### src/rtl/cpu_control_pkg.sv
// Shared encodings for the multi-cycle CPU controller: opcodes, FSM states,
// branch condition codes and register-file write-source selects.
package cpu_control_pkg;

    typedef enum logic [2:0] {
        S_FETCH,
        S_DECODE,
        S_EXEC,
        S_MEM,
        S_WB,
        S_HALT
    } state_t;

    localparam logic [3:0] OP_ADD    = 4'h0;
    localparam logic [3:0] OP_SUB    = 4'h1;
    localparam logic [3:0] OP_XOR    = 4'h2;
    localparam logic [3:0] OP_RED    = 4'h3;
    localparam logic [3:0] OP_SLL    = 4'h4;
    localparam logic [3:0] OP_SRA    = 4'h5;
    localparam logic [3:0] OP_ROR    = 4'h6;
    localparam logic [3:0] OP_PADDSB = 4'h7;
    localparam logic [3:0] OP_LW     = 4'h8;
    localparam logic [3:0] OP_SW     = 4'h9;
    localparam logic [3:0] OP_LLB    = 4'hA;
    localparam logic [3:0] OP_LHB    = 4'hB;
    localparam logic [3:0] OP_B      = 4'hC;
    localparam logic [3:0] OP_BR     = 4'hD;
    localparam logic [3:0] OP_PCS    = 4'hE;
    localparam logic [3:0] OP_HLT    = 4'hF;

    localparam logic [2:0] CC_NE = 3'b000;
    localparam logic [2:0] CC_EQ = 3'b001;
    localparam logic [2:0] CC_GT = 3'b010;
    localparam logic [2:0] CC_LT = 3'b011;
    localparam logic [2:0] CC_GE = 3'b100;
    localparam logic [2:0] CC_LE = 3'b101;
    localparam logic [2:0] CC_OV = 3'b110;
    localparam logic [2:0] CC_AL = 3'b111;

    localparam logic [1:0] WSEL_ALU = 2'b00;
    localparam logic [1:0] WSEL_MEM = 2'b01;
    localparam logic [1:0] WSEL_PC  = 2'b10;

    // Bit positions inside the {Z,V,N} flag vector
    localparam int unsigned FLAG_Z = 2;
    localparam int unsigned FLAG_V = 1;
    localparam int unsigned FLAG_N = 0;

    function automatic logic is_alu_op(input logic [3:0] op);
        return !op[3];
    endfunction

endpackage

### src/rtl/cpu_control_branch_cond.sv
// Branch condition evaluation from a 3-bit condition code and {Z,V,N} flags.
module branch_cond
    import cpu_control_pkg::*;
(
    input  logic [2:0] ccc,
    input  logic [2:0] flags,
    output logic       taken
);

    logic w_z;
    logic w_v;
    logic w_n;

    assign w_z = flags[FLAG_Z];
    assign w_v = flags[FLAG_V];
    assign w_n = flags[FLAG_N];

    always_comb begin
        taken = 1'b0;
        case (ccc)
            CC_NE:   taken = !w_z;
            CC_EQ:   taken = w_z;
            CC_GT:   taken = !w_z && !w_n;
            CC_LT:   taken = w_n;
            CC_GE:   taken = w_z || !w_n;
            CC_LE:   taken = w_z || w_n;
            CC_OV:   taken = w_v;
            CC_AL:   taken = 1'b1;
            default: taken = 1'b0;
        endcase
    end

endmodule

### src/rtl/cpu_control.sv
// Multi-cycle CPU control FSM: fetch/decode/exec/mem/writeback sequencing,
// PC and instruction register, condition flags and sticky ALU fault.
module cpu_control
    import cpu_control_pkg::*;
#(
    parameter int unsigned     ADDR_W   = 16,
    parameter logic [ADDR_W-1:0] RESET_PC = 16'h0000
) (
    input  logic              clk,
    input  logic              rst_n,
    output logic              imem_req,
    output logic [ADDR_W-1:0] imem_addr,
    input  logic [15:0]       imem_rdata,
    input  logic              imem_ready,
    output logic [3:0]        alu_opcode,
    input  logic [2:0]        alu_flags,
    input  logic              alu_err,
    output logic [3:0]        rf_raddr1,
    output logic [3:0]        rf_raddr2,
    input  logic [15:0]       rf_rdata1,
    output logic              rf_we,
    output logic [3:0]        rf_waddr,
    output logic [1:0]        rf_wsel,
    output logic              dmem_req,
    output logic              dmem_we,
    input  logic              dmem_ready,
    output logic [ADDR_W-1:0] pc_plus2,
    output logic              halted,
    output logic              fault
);

    state_t            r_state;
    state_t            w_next;
    logic [ADDR_W-1:0] r_pc;
    logic [15:0]       r_ir;
    logic [2:0]        r_flags;
    logic              r_fault;

    logic [3:0]        w_op;
    logic              w_taken;
    logic [ADDR_W-1:0] w_pc_plus2;
    logic [ADDR_W-1:0] w_br_off;

    assign w_op       = r_ir[15:12];
    assign w_pc_plus2 = r_pc + ADDR_W'(2);
    // 9-bit word offset, sign-extended and scaled to bytes
    assign w_br_off   = {{(ADDR_W-10){r_ir[8]}}, r_ir[8:0], 1'b0};

    branch_cond u_branch_cond (
        .ccc   (r_ir[11:9]),
        .flags (r_flags),
        .taken (w_taken)
    );

    always_ff @(posedge clk or negedge rst_n) begin
        if (!rst_n) begin
            r_state <= S_FETCH;
        end else begin
            r_state <= w_next;
        end
    end

    always_comb begin
        w_next = r_state;
        case (r_state)
            S_FETCH:  if (imem_ready) w_next = S_DECODE;
            S_DECODE: w_next = S_EXEC;
            S_EXEC: begin
                case (w_op)
                    OP_LW, OP_SW: w_next = S_MEM;
                    OP_B, OP_BR:  w_next = S_FETCH;
                    OP_HLT:       w_next = S_HALT;
                    default:      w_next = S_WB;
                endcase
            end
            S_MEM:    if (dmem_ready) w_next = (w_op == OP_SW) ? S_FETCH : S_WB;
            S_WB:     w_next = S_FETCH;
            S_HALT:   w_next = S_HALT;
            default:  w_next = S_FETCH;
        endcase
    end

    always_comb begin
        imem_req   = 1'b0;
        alu_opcode = 4'h0;
        rf_we      = 1'b0;
        dmem_req   = 1'b0;
        dmem_we    = 1'b0;
        halted     = 1'b0;
        rf_wsel    = WSEL_ALU;
        case (r_state)
            // Gated by rst_n so no fetch request is visible while held in reset
            S_FETCH: imem_req = rst_n;
            S_EXEC: begin
                if (is_alu_op(w_op) || w_op == OP_LLB || w_op == OP_LHB) begin
                    alu_opcode = w_op;
                end
            end
            S_MEM: begin
                dmem_req = 1'b1;
                dmem_we  = (w_op == OP_SW);
            end
            S_WB:    rf_we  = 1'b1;
            S_HALT:  halted = 1'b1;
            default: ;
        endcase
        if (w_op == OP_LW) begin
            rf_wsel = WSEL_MEM;
        end else if (w_op == OP_PCS) begin
            rf_wsel = WSEL_PC;
        end
    end

    always_ff @(posedge clk or negedge rst_n) begin
        if (!rst_n) begin
            r_pc    <= RESET_PC;
            r_ir    <= '0;
            r_flags <= '0;
            r_fault <= 1'b0;
        end else begin
            case (r_state)
                S_FETCH: if (imem_ready) r_ir <= imem_rdata;
                S_EXEC: begin
                    if (alu_err) r_fault <= 1'b1;
                    case (w_op)
                        OP_ADD, OP_SUB: r_flags <= alu_flags;
                        OP_XOR, OP_SLL, OP_SRA, OP_ROR: r_flags[FLAG_Z] <= alu_flags[FLAG_Z];
                        OP_B:  r_pc <= w_taken ? (w_pc_plus2 + w_br_off) : w_pc_plus2;
                        OP_BR: r_pc <= w_taken ? ADDR_W'(rf_rdata1) : w_pc_plus2;
                        default: ;
                    endcase
                end
                S_MEM:   if (dmem_ready && w_op == OP_SW) r_pc <= w_pc_plus2;
                S_WB:    r_pc <= w_pc_plus2;
                default: ;
            endcase
        end
    end

    assign imem_addr = r_pc;
    assign pc_plus2  = w_pc_plus2;
    assign rf_raddr1 = r_ir[7:4];
    assign rf_raddr2 = r_ir[3:0];
    assign rf_waddr  = r_ir[11:8];
    assign fault     = r_fault;

endmodule

### config.mk
export PLATFORM = ihp-sg13g2
export DESIGN_NAME = cpu_control
export DESIGN_NICKNAME = d
export VERILOG_FILES = /design/src/rtl/cpu_control_pkg.sv /design/src/rtl/cpu_control_branch_cond.sv /design/src/rtl/cpu_control.sv
export SDC_FILE = /design/constraint.sdc
export NUM_CORES = 1
export LEC_CHECK = 0
export ABC_AREA = 1
export BUFFER_PORTS_ARGS = -buffer_cell sg13g2_buf_2
export CAP_MARGIN = 40
export CORE_MARGIN = 20
export CORE_UTILIZATION = 31
export DETAILED_ROUTE_END_ITERATION = 12
export PLACE_DENSITY_LB_ADDON = 0.3
export SLEW_MARGIN = 15
export SYNTH_ARGS = -nofsm -noshare
export SYNTH_HDL_FRONTEND = slang
export SYNTH_SLANG_ARGS = --single-unit
### constraint.sdc
create_clock -name clk -period 3.5 [get_ports clk]
set_input_delay 0.35 -clock clk [delete_from_list [all_inputs] [get_ports clk]]
set_output_delay 0.35 -clock clk [all_outputs]
set_load 0.1 [all_outputs]
## Word level (Yosys, flattened, before mapping)

Cells that the tools add are included.

- Flip-flop bits (word level): 39
- Bits of input ports: 40
- Output and inout bits: 56

- Equality and inequality tests: 29
- Add/subtract/negate cells: 2
- Reductions and logical operators: 23
- Multiplexer cells: 20

Operators by type and width:

| operator | number |
|---|---|
| $mux 16 | 3 |
| $pmux 16 s3 | 1 |
| $eq 4x4->1 const B | 8 |
| $pmux 16 s2 | 1 |
| $eq 3x3->1 const B | 6 |
| $add 16x16->16 | 1 |
| $add 16x2->16 const B | 1 |
| $pmux 3 s5 | 1 |
| $eq 3x2->1 const B | 4 |
| $eq 4x3->1 const B | 3 |
| $reduce_and 2->1 | 5 |
| $mux 3 | 3 |
| $pmux 3 s3 | 1 |
| $mux 4 | 2 |
| $pmux 1 s8 | 1 |
| $eq 3x1->1 const B | 2 |
| $logic_not 3->1 | 2 |
| $ne 2x2->1 const B | 3 |
| $reduce_or 2->1 | 3 |
| $reduce_or 6->1 | 1 |
| $mux 1 | 5 |
| $eq 4x1->1 const B | 1 |
| $eq 4x2->1 const B | 1 |
| $logic_not 4->1 | 1 |
| 7 further kinds | 14 |

## Longest topological paths before layout

Gate-level depths: netlist (run 1).

- Word-level depth: 6
- Depth in mapped cells: 27

## Hierarchy

A second synthesis (run 1) with hierarchy kept.

- Cell total of the unflattened synthesis: 393
- Area total of the unflattened synthesis: 5061.7 µm²

Modules (own cells, without submodules):

| module | cells an instance | seq. area each (µm²) | instances | area each (µm²) |
|---|---|---|---|---|
| cpu_control | 376 | 1910.6 | 1 | 4905.7 |
| branch_cond | 17 | 0.0 | 1 | 156.0 |

## Least setup slack after synthesis (run 1)

Ideal clock, no wire load.

- Path kind: reg2reg
- Start point: register r_pc[1] (netlist: imem_addr[1])
- End point: register r_pc[15] (netlist: imem_addr[15])
- Library setup time: 0.120 ns
- Cell stages (with the launch flop): 24
- Arrival: 3.063 ns
- Clock period less this slack: 3.182 ns
- Buffers on the path: 0
- Path slack: 0.318 ns
- Path through: dfrbpq_1 -> nand3_1 -> xnor2_1 -> xor2_1 -> nand2_1 -> nand3_1 -> nand3_1 -> nand2_1 -> nand2_1 -> nand2_1 -> nand2_1 -> nand2_1 -> nand3_1 -> nand2_1 -> nand3_1 -> nand2_2 -> nand2_2 -> nand2_2 -> nand2_2 -> nand3_1 -> nand3_1 -> nand2_1 -> nand2_1 -> nand2_1

- Cells in the longest elaborated chain, start to end: 5
- Elaborated cells between the ends (all ways): 7
- Those cells by class: add/sub (2); mux (5)

Ends and longest elaborated chain:

| element | RTL line | source |
|---|---|---|
| from (decl) | cpu_control.sv:34 | `logic [ADDR_W-1:0] r_pc;` |
| from (signal assigned) | cpu_control.sv:128 | `OP_B: r_pc <= w_taken ? (w_pc_plus2 + w_br_off) : w_pc_plus2;` |
| from (signal assigned) | cpu_control.sv:129 | `OP_BR: r_pc <= w_taken ? ADDR_W'(rf_rdata1) : w_pc_plus2;` |
| from (signal assigned) | cpu_control.sv:133 | `S_MEM: if (dmem_ready && w_op == OP_SW) r_pc <= w_pc_plus2;` |
| $add 16x2->16 | cpu_control.sv:45 | `assign w_pc_plus2 = r_pc + ADDR_W'(2);` |
| named net pc_plus2[4] | cpu_control.sv:27 | `output logic [ADDR_W-1:0] pc_plus2,` |
| $add 16x16->16 | cpu_control.sv:128 |  |
| $mux 16 | cpu_control.sv:128 |  |
| $pmux 16 s2 | cpu_control.sv:125 | `case (w_op)` |
| $pmux 16 s3 | cpu_control.sv:121 | `case (r_state)` |

The timed path passes the listed nets, and every way through them passes these cells. The select of a mux whose other input is x is not followed.
A chain may end at the register's enable or synchronous reset.

## Worst setup path in the final report (run 1)

- Start point: register r_pc[1] (netlist: imem_addr[1])
- End point: output pc_plus2[15]

- Cells in the longest elaborated chain, start to end: 1

Ends and longest elaborated chain:

| element | RTL line |
|---|---|
| $add 16x2->16 | cpu_control.sv:45 |
| to (decl) | cpu_control.sv:27 |

No other way between the ends.

==> results_dict.tcl, run 1 <==
set metrics [dict create \
    status "complete, no violations" \
    wl_metal3_mm 6.040 \
    hold_viol_final 0 \
    gp_congestion 0.5391 \
    crit_type "reg2out" \
    setup_violations 0 \
    worstHoldPathCells 1 \
    p_per_area_nw_per_um2 631.4 \
    dr.first_iter.drc_count 103 \
    numCtsBuffers 9 \
    cts_tree "built" \
    die_area_um2 28200 \
    comb_power_share 0.675 \
    cp.arrival_ns 2.20 \
    clk_path_buf_depth 2 \
    placed_cells 483 \
    cts_setup_buffers 0 \
    crit_path_start_kind "flop" \
    initial_core_util 0.3185 \
    critPathRequiredTime_ns 3.15 \
    maxCapViolations 0 \
    wl_per_cell_um 25.72 \
    finalMaxSlewViolations 0 \
    clkSinkCount 39 \
    metal4WireLength_um 164 \
    fmax_mhz 392.1 \
    synth_area_leaders "dfrbpq_1, o21ai_1, nand2_1" \
    syn_inst 394 \
    yosysWarningCount 1 \
    first_global_vias 2849 \
    post_cts_resize_count 0 \
    wirelength_metal2_mm 6.476 \
    skew_ns 0.007920 \
    fp.coreArea_um2 15930 \
    p_seq_frac 0.270 \
    cts-hold-fix-buffers 0 \
    grt_max_degree 9 \
    reg2regPathDepth 24 \
    io_pins 96 \
    viasPerCell 5.558 \
    synth.cell_area_um2 5073 \
    leakage_nw 638.2 \
    drv_fanout 0 \
    setup_slack_ns 0.9499 \
    final.setup.tns_ns 0 \
    min-delay-start "fault" \
    timing.critical_path.to_type "primary output" \
    vias 2740 \
    grt_antenna_before_repair 0 \
    track_usage 0.06127 \
    path_max_fanout 8 \
    period_minus_slack_ns 2.550 \
    layout_commonest_cell "buf_2" \
    syn_nets 434 \
    htree_levels 3 \
    netSwitchingPower_mw 2.135 \
    n_tap_cell 0 \
    syn2layout_area_growth_pct 17.88 \
    routed_wl_mm 12.68 \
    yosysTopAreaCellShare 0.3766 \
    drtAntennaViolNets 0 \
    drtPass1Iterations 4 \
    ys_ff_latch 39 \
    final_cell_mix "buf_2, inv_1, nand2_1" \
    place_hpwl_mm 10.62 \
    swShare 0.5653 \
    root_buffer "buf_4" \
    pre_cts_slack_ns 1.067 \
    finalCritPeriodShare 0.7286 \
    worstMarginPinSlew_ns 0.3945 \
    vdd_drop_max_mv 16.14 \
    yosysUniqueCellTypes 27 \
    seq_area_frac_synth 0.3766 \
    r2r_start "imem_addr[1]" \
    clk_pin_slew_worst_paths_ns 0.05 \
    overflow 0 \
    die_x_um 167.9 \
    rsz0062_at_grt "false" \
    hold_path.class "reg2reg" \
    intPower_mw 1.641 \
    diodes 0 \
    final_layout_size_suffix_gt1_frac 0.2414 \
    final_cells 493 \
    whs_endpoint "fault" \
    clk_latency_ns 0.23 \
    io_buffer_count 95 \
    ys.flop_type "dfrbpq_1" \
    r2r-end "imem_addr[15]" \
    r2r_slack_ns 1.05 \
    drc 0 \
    grt_pass1_wl_mm 19.25 \
    synth_top_area_cell "dfrbpq_1" \
    pwr-share-clk 0.055 \
    die_h_um 167.9 \
    avgSynthCellArea_um2 12.88 \
    slew-limit-headroom 0.8427 \
    final_nets 534 \
    rows 33 \
]
critical path: stages, from the launching register on:
cell and delay [ns]:
dfrbpq_1 0.27, nand3_1 0.19, nor2_2 0.12, nand2_2 0.08
nor2_2 0.08, inv_2 0.04, nor2_2 0.07, inv_2 0.04
nor3_2 0.14, nand2_2 0.10, nor2_2 0.08, nand2_1 0.09
nor2b_1 0.12, nand2_1 0.08, xor2_1 0.17, inv_1 0.10
buf_2 0.21
routing by layer:
metal / track usage / up-vias / part of all wire
Metal1: - / 1500 / -
Metal2: 0.1461 / 1209 / 0.51
Metal3: 0.1037 / 31 / 0.48
Metal4: 0 / 0 / 0.013
Metal5: 0 / - / 0
synthesized netlist by cell type, types with 7 or more instances:
cell type / number
nor2_1: 46
nand2b_1: 8
nand2_1: 50
buf_1: 18
a22oi_1: 7
mux2_1: 9
xnor2_1: 19
nor3_1: 7
inv_1: 53
dfrbpq_1: 39
nand3_1: 16
o21ai_1: 41
a21oi_1: 36
kinds of logic (layout without fill, tap and decap cells):
group | Yosys count | after routing | share of synthesized area
muxes | 9 | 9 | 0.03219
and+or+nand+nor | 150 | 150 | 0.2411
AOI/OAI and AO/OA | 93 | 93 | 0.1766
DFF | 39 | 39 | 0.3766
xor gates and xnor gates | 25 | 25 | 0.07153
buffers and inverters | 78 | 177 | 0.1019
power by group through the flow:
stage               Combinational, mW  Clock (mW)  Sequential, mW
CTS                              2.57       0.213            1.02
floorplan                        1.81           0            1.30
global placement                 2.54           0            1.03
global route                     2.75       0.231            1.04
finish                           2.55       0.206            1.02
detailed placement               2.56           0            1.03
per-stage QoR:
stage               cell area, um2  utilization  power [mW]  hold slack [ns]
finish                        5980       0.3755       3.776           0.2896
floorplan                     5073            -       3.107           0.2792
detailed placement            5844       0.3669       3.594           0.2781
global placement              5844       0.3669       3.567           0.2735
global route                  5980       0.3755       4.029           0.2687
CTS                           5980       0.3755       3.806           0.2789
layout make-up:
class,count,area (um2)
clock buffers,9,130.6
clock inverters,1,5.443
fillers,1094,9947
inverters,56,310.3
multi-input cells,277,2645
flip-flops and latches,39,1911
repair buffers,111,978.0
how the worst max path moves through the flow:
stage / from / end / slack [ns] / depth (start not counted)
2_1_floorplan: imem_addr[1] / imem_addr[15] / 0.32 / 23
3_3_place_gp: imem_addr[1] / imem_addr[15] / 1.18 / 24
3_5_place_dp: imem_addr[1] / imem_addr[15] / 1.07 / 24
4_1_cts: imem_addr[1] / pc_plus2[15] / 0.94 / 16
5_1_grt: imem_addr[1] / imem_addr[15] / 0.72 / 24
6_report: imem_addr[1] / pc_plus2[15] / 0.95 / 16
state kept, by name (all words and copies together) (netlist names):
register,cells
imem_addr,16
r_ir,16
r_flags,3
r_state,3
fault,1
No activity file was read; power rests on OpenSTA's default activity.
==> inputs of run 2 (changes only) <==
Settings changed: ABC_AREA 1 to 0.
Clock period 3.5 ns to 2.4 ns, I/O delays scaled along.
==> run 2 against run 1 <==
- sequential share of layout area down 4.4 points
- count of clock-buffer cells in the layout up 6
- setup slack worse by 0.67 ns
- die area up 16%
- clock power up 140%
- synthesized cell count up 13%
- largest power group unchanged
- critical path type is now reg2reg
==> results_dict.tcl, run 2 <==
set metrics [dict create \
    status "complete, no violations" \
    synth_area_leaders "dfrbpq_1, mux2_1, o21ai_1" \
    ys_top_cells_by_count "o21ai_1, dfrbpq_1, nand2_1" \
    synth.most_common_cell "o21ai_1" \
    first_global_vias 3505 \
    yosysWarningCount 1 \
    io_pins 96 \
    grt_pass1_wl_mm 23.62 \
    hold_path.class "in2reg" \
    root_buffer "buf_8" \
    die_h_um 180.6 \
    syn2layout_area_growth_pct 13.67 \
    rsz0062_at_grt "false" \
    io_buffer_count 95 \
    yosysTopAreaCellShare 0.3117 \
    crit_path_start_kind "flop" \
    worstHoldPathCells 3 \
    fp.coreArea_um2 19070 \
    drtAntennaViolNets 0 \
    setup_violations 0 \
    vias 3385 \
    final_cell_mix "buf_2, buf_1, o21ai_1" \
    gp_congestion 0.5614 \
    synthXorXnorAreaFrac 0.05209 \
    hold_viol_final 0 \
    drv_fanout 0 \
    drc 0 \
    final_layout_size_suffix_gt1_frac 0.2371 \
    final_nets 579 \
    cts_setup_buffers 0 \
    post_cts_resize_count 0 \
    clk_latency_ns 0.18 \
    synth_compound_area_frac 0.1760 \
    diodes 0 \
    htree_levels 3 \
    period_minus_slack_ns 2.124 \
    p_per_area_nw_per_um2 876.8 \
    pre_cts_slack_ns 0.3003 \
    leakage_nw 785.5 \
    place_hpwl_mm 12.27 \
    timing.critical_path.to_type "flop" \
    yosysUniqueCellTypes 36 \
    cts-hold-fix-buffers 0 \
    cts_tree "built" \
    synth_top_area_cell "dfrbpq_1" \
    layout_commonest_cell "buf_2" \
    drtPass1Iterations 5 \
    clk_pin_slew_worst_paths_ns 0.03 \
    viasPerCell 6.222 \
    overflow 0 \
    finalMaxSlewViolations 0 \
    setup_slack_ns 0.2760 \
    wl_per_cell_um 27.71 \
    maxCapViolations 0 \
    skew_ns 0.005470 \
    grt_antenna_before_repair 0 \
    holdWs_ns 0.2318 \
    vdd_drop_max_mv 29.88 \
    synth_simple_gate_area_frac 0.2495 \
    die_area_um2 32630 \
    avgSynthCellArea_um2 13.75 \
    cp.arrival_ns 2.16 \
    worstMarginPinSlew_ns 0.3909 \
    path_max_fanout 8 \
    syn_inst 446 \
    initial_core_util 0.3214 \
    utilization 0.3654 \
    critPathRequiredTime_ns 2.44 \
    track_usage 0.06310 \
    dr.first_iter.drc_count 169 \
    r2r_slack_ns 0.28 \
    final_cells 544 \
    crit_type "reg2reg" \
    clkSinkCount 39 \
    synth.cell_area_um2 6131 \
    fmax_mhz 470.8 \
    clk_path_buf_depth 2 \
    ys_ff_latch 39 \
    syn_nets 486 \
    rows 36 \
    die_x_um 180.6 \
    slew-limit-headroom 0.8441 \
    placed_cells 528 \
    place_area_um2 6708 \
    synth_comb_area_leader "simple AND/OR/NAND/NOR gates" \
    fin_area_um2 6969 \
    seq_area_frac_synth 0.3117 \
    synth.area.mux_share 0.09057 \
    n_tap_cell 0 \
    ys.flop_type "dfrbpq_1" \
    finalCritPeriodShare 0.8850 \
    reg2regPathDepth 13 \
    grt_max_degree 9 \
    routed_wl_mm 15.08 \
    numCtsBuffers 9 \
]
[run 2: worst paths after layout]
check                                end         start
setup / recovery           imem_addr[12]  imem_addr[3]
hold reg to reg                    fault         fault
setup reg to reg           imem_addr[12]  imem_addr[3]
min in group asynchronous          fault         rst_n
hold / removal                r_flags[1]  alu_flags[1]
max in group asynchronous        r_ir[1]         rst_n
[run 2: metrics by stage]
stage                     total power, mW  TNS, ns
after CTS                           6.139        0
after floorplan                     5.022   -1.660
after global placement              5.580        0
after detailed placement            5.624        0
final                               6.110        0
after global routing                6.505        0
[run 2: kinds of logic after synthesis]
| group | count (synthesis) |
|---|---|
| AOI/OAI and AO/OA | 104 |
| and+or+nand+nor | 172 |
| muxes | 30 |
| DFF | 39 |
| buffers and inverters | 79 |
| xor gates and xnor gates | 22 |
[run 2: cell type report]
type | count | area (um2)
Sequential cell | 39 | 1923
Fill cell | 1270 | 12100
Inverter | 29 | 163.3
Timing Repair Buffer | 132 | 1130
Clock inverter | 1 | 5.443
Clock buffer | 15 | 255.8
Multi-Input combinational cell | 328 | 3491
[run 2: report_power, final]
| part | total [mW] | switching, mW | internal (mW) |
|---|---|---|---|
| Combinational | 4.03 | 2.84 | 1.19 |
| Clock | 0.501 | 0.196 | 0.305 |
| Sequential | 1.58 | 0.261 | 1.32 |
[run 2: per-layer routing]
layer   track usage  wire length (um)  vias to the layer above
Metal5            0                 0                        -
Metal4            0               368                        0
Metal3       0.1027              7016                       77
Metal2       0.1556              7690                     1555
Metal1            -                 -                     1753
[run 2: worst max-delay path: stages (launching register included)]
cell      delay (ns)
dfrbpq_2        0.21
buf_1           0.15
nor2_1          0.07
a22oi_1         0.23
a22oi_1         0.19
nor3_2          0.14
a221oi_1        0.10
o21ai_1         0.11
buf_1           0.21
buf_1           0.16
mux2_2          0.20
a21oi_1         0.08
nor3_1          0.05
nor4_1          0.09
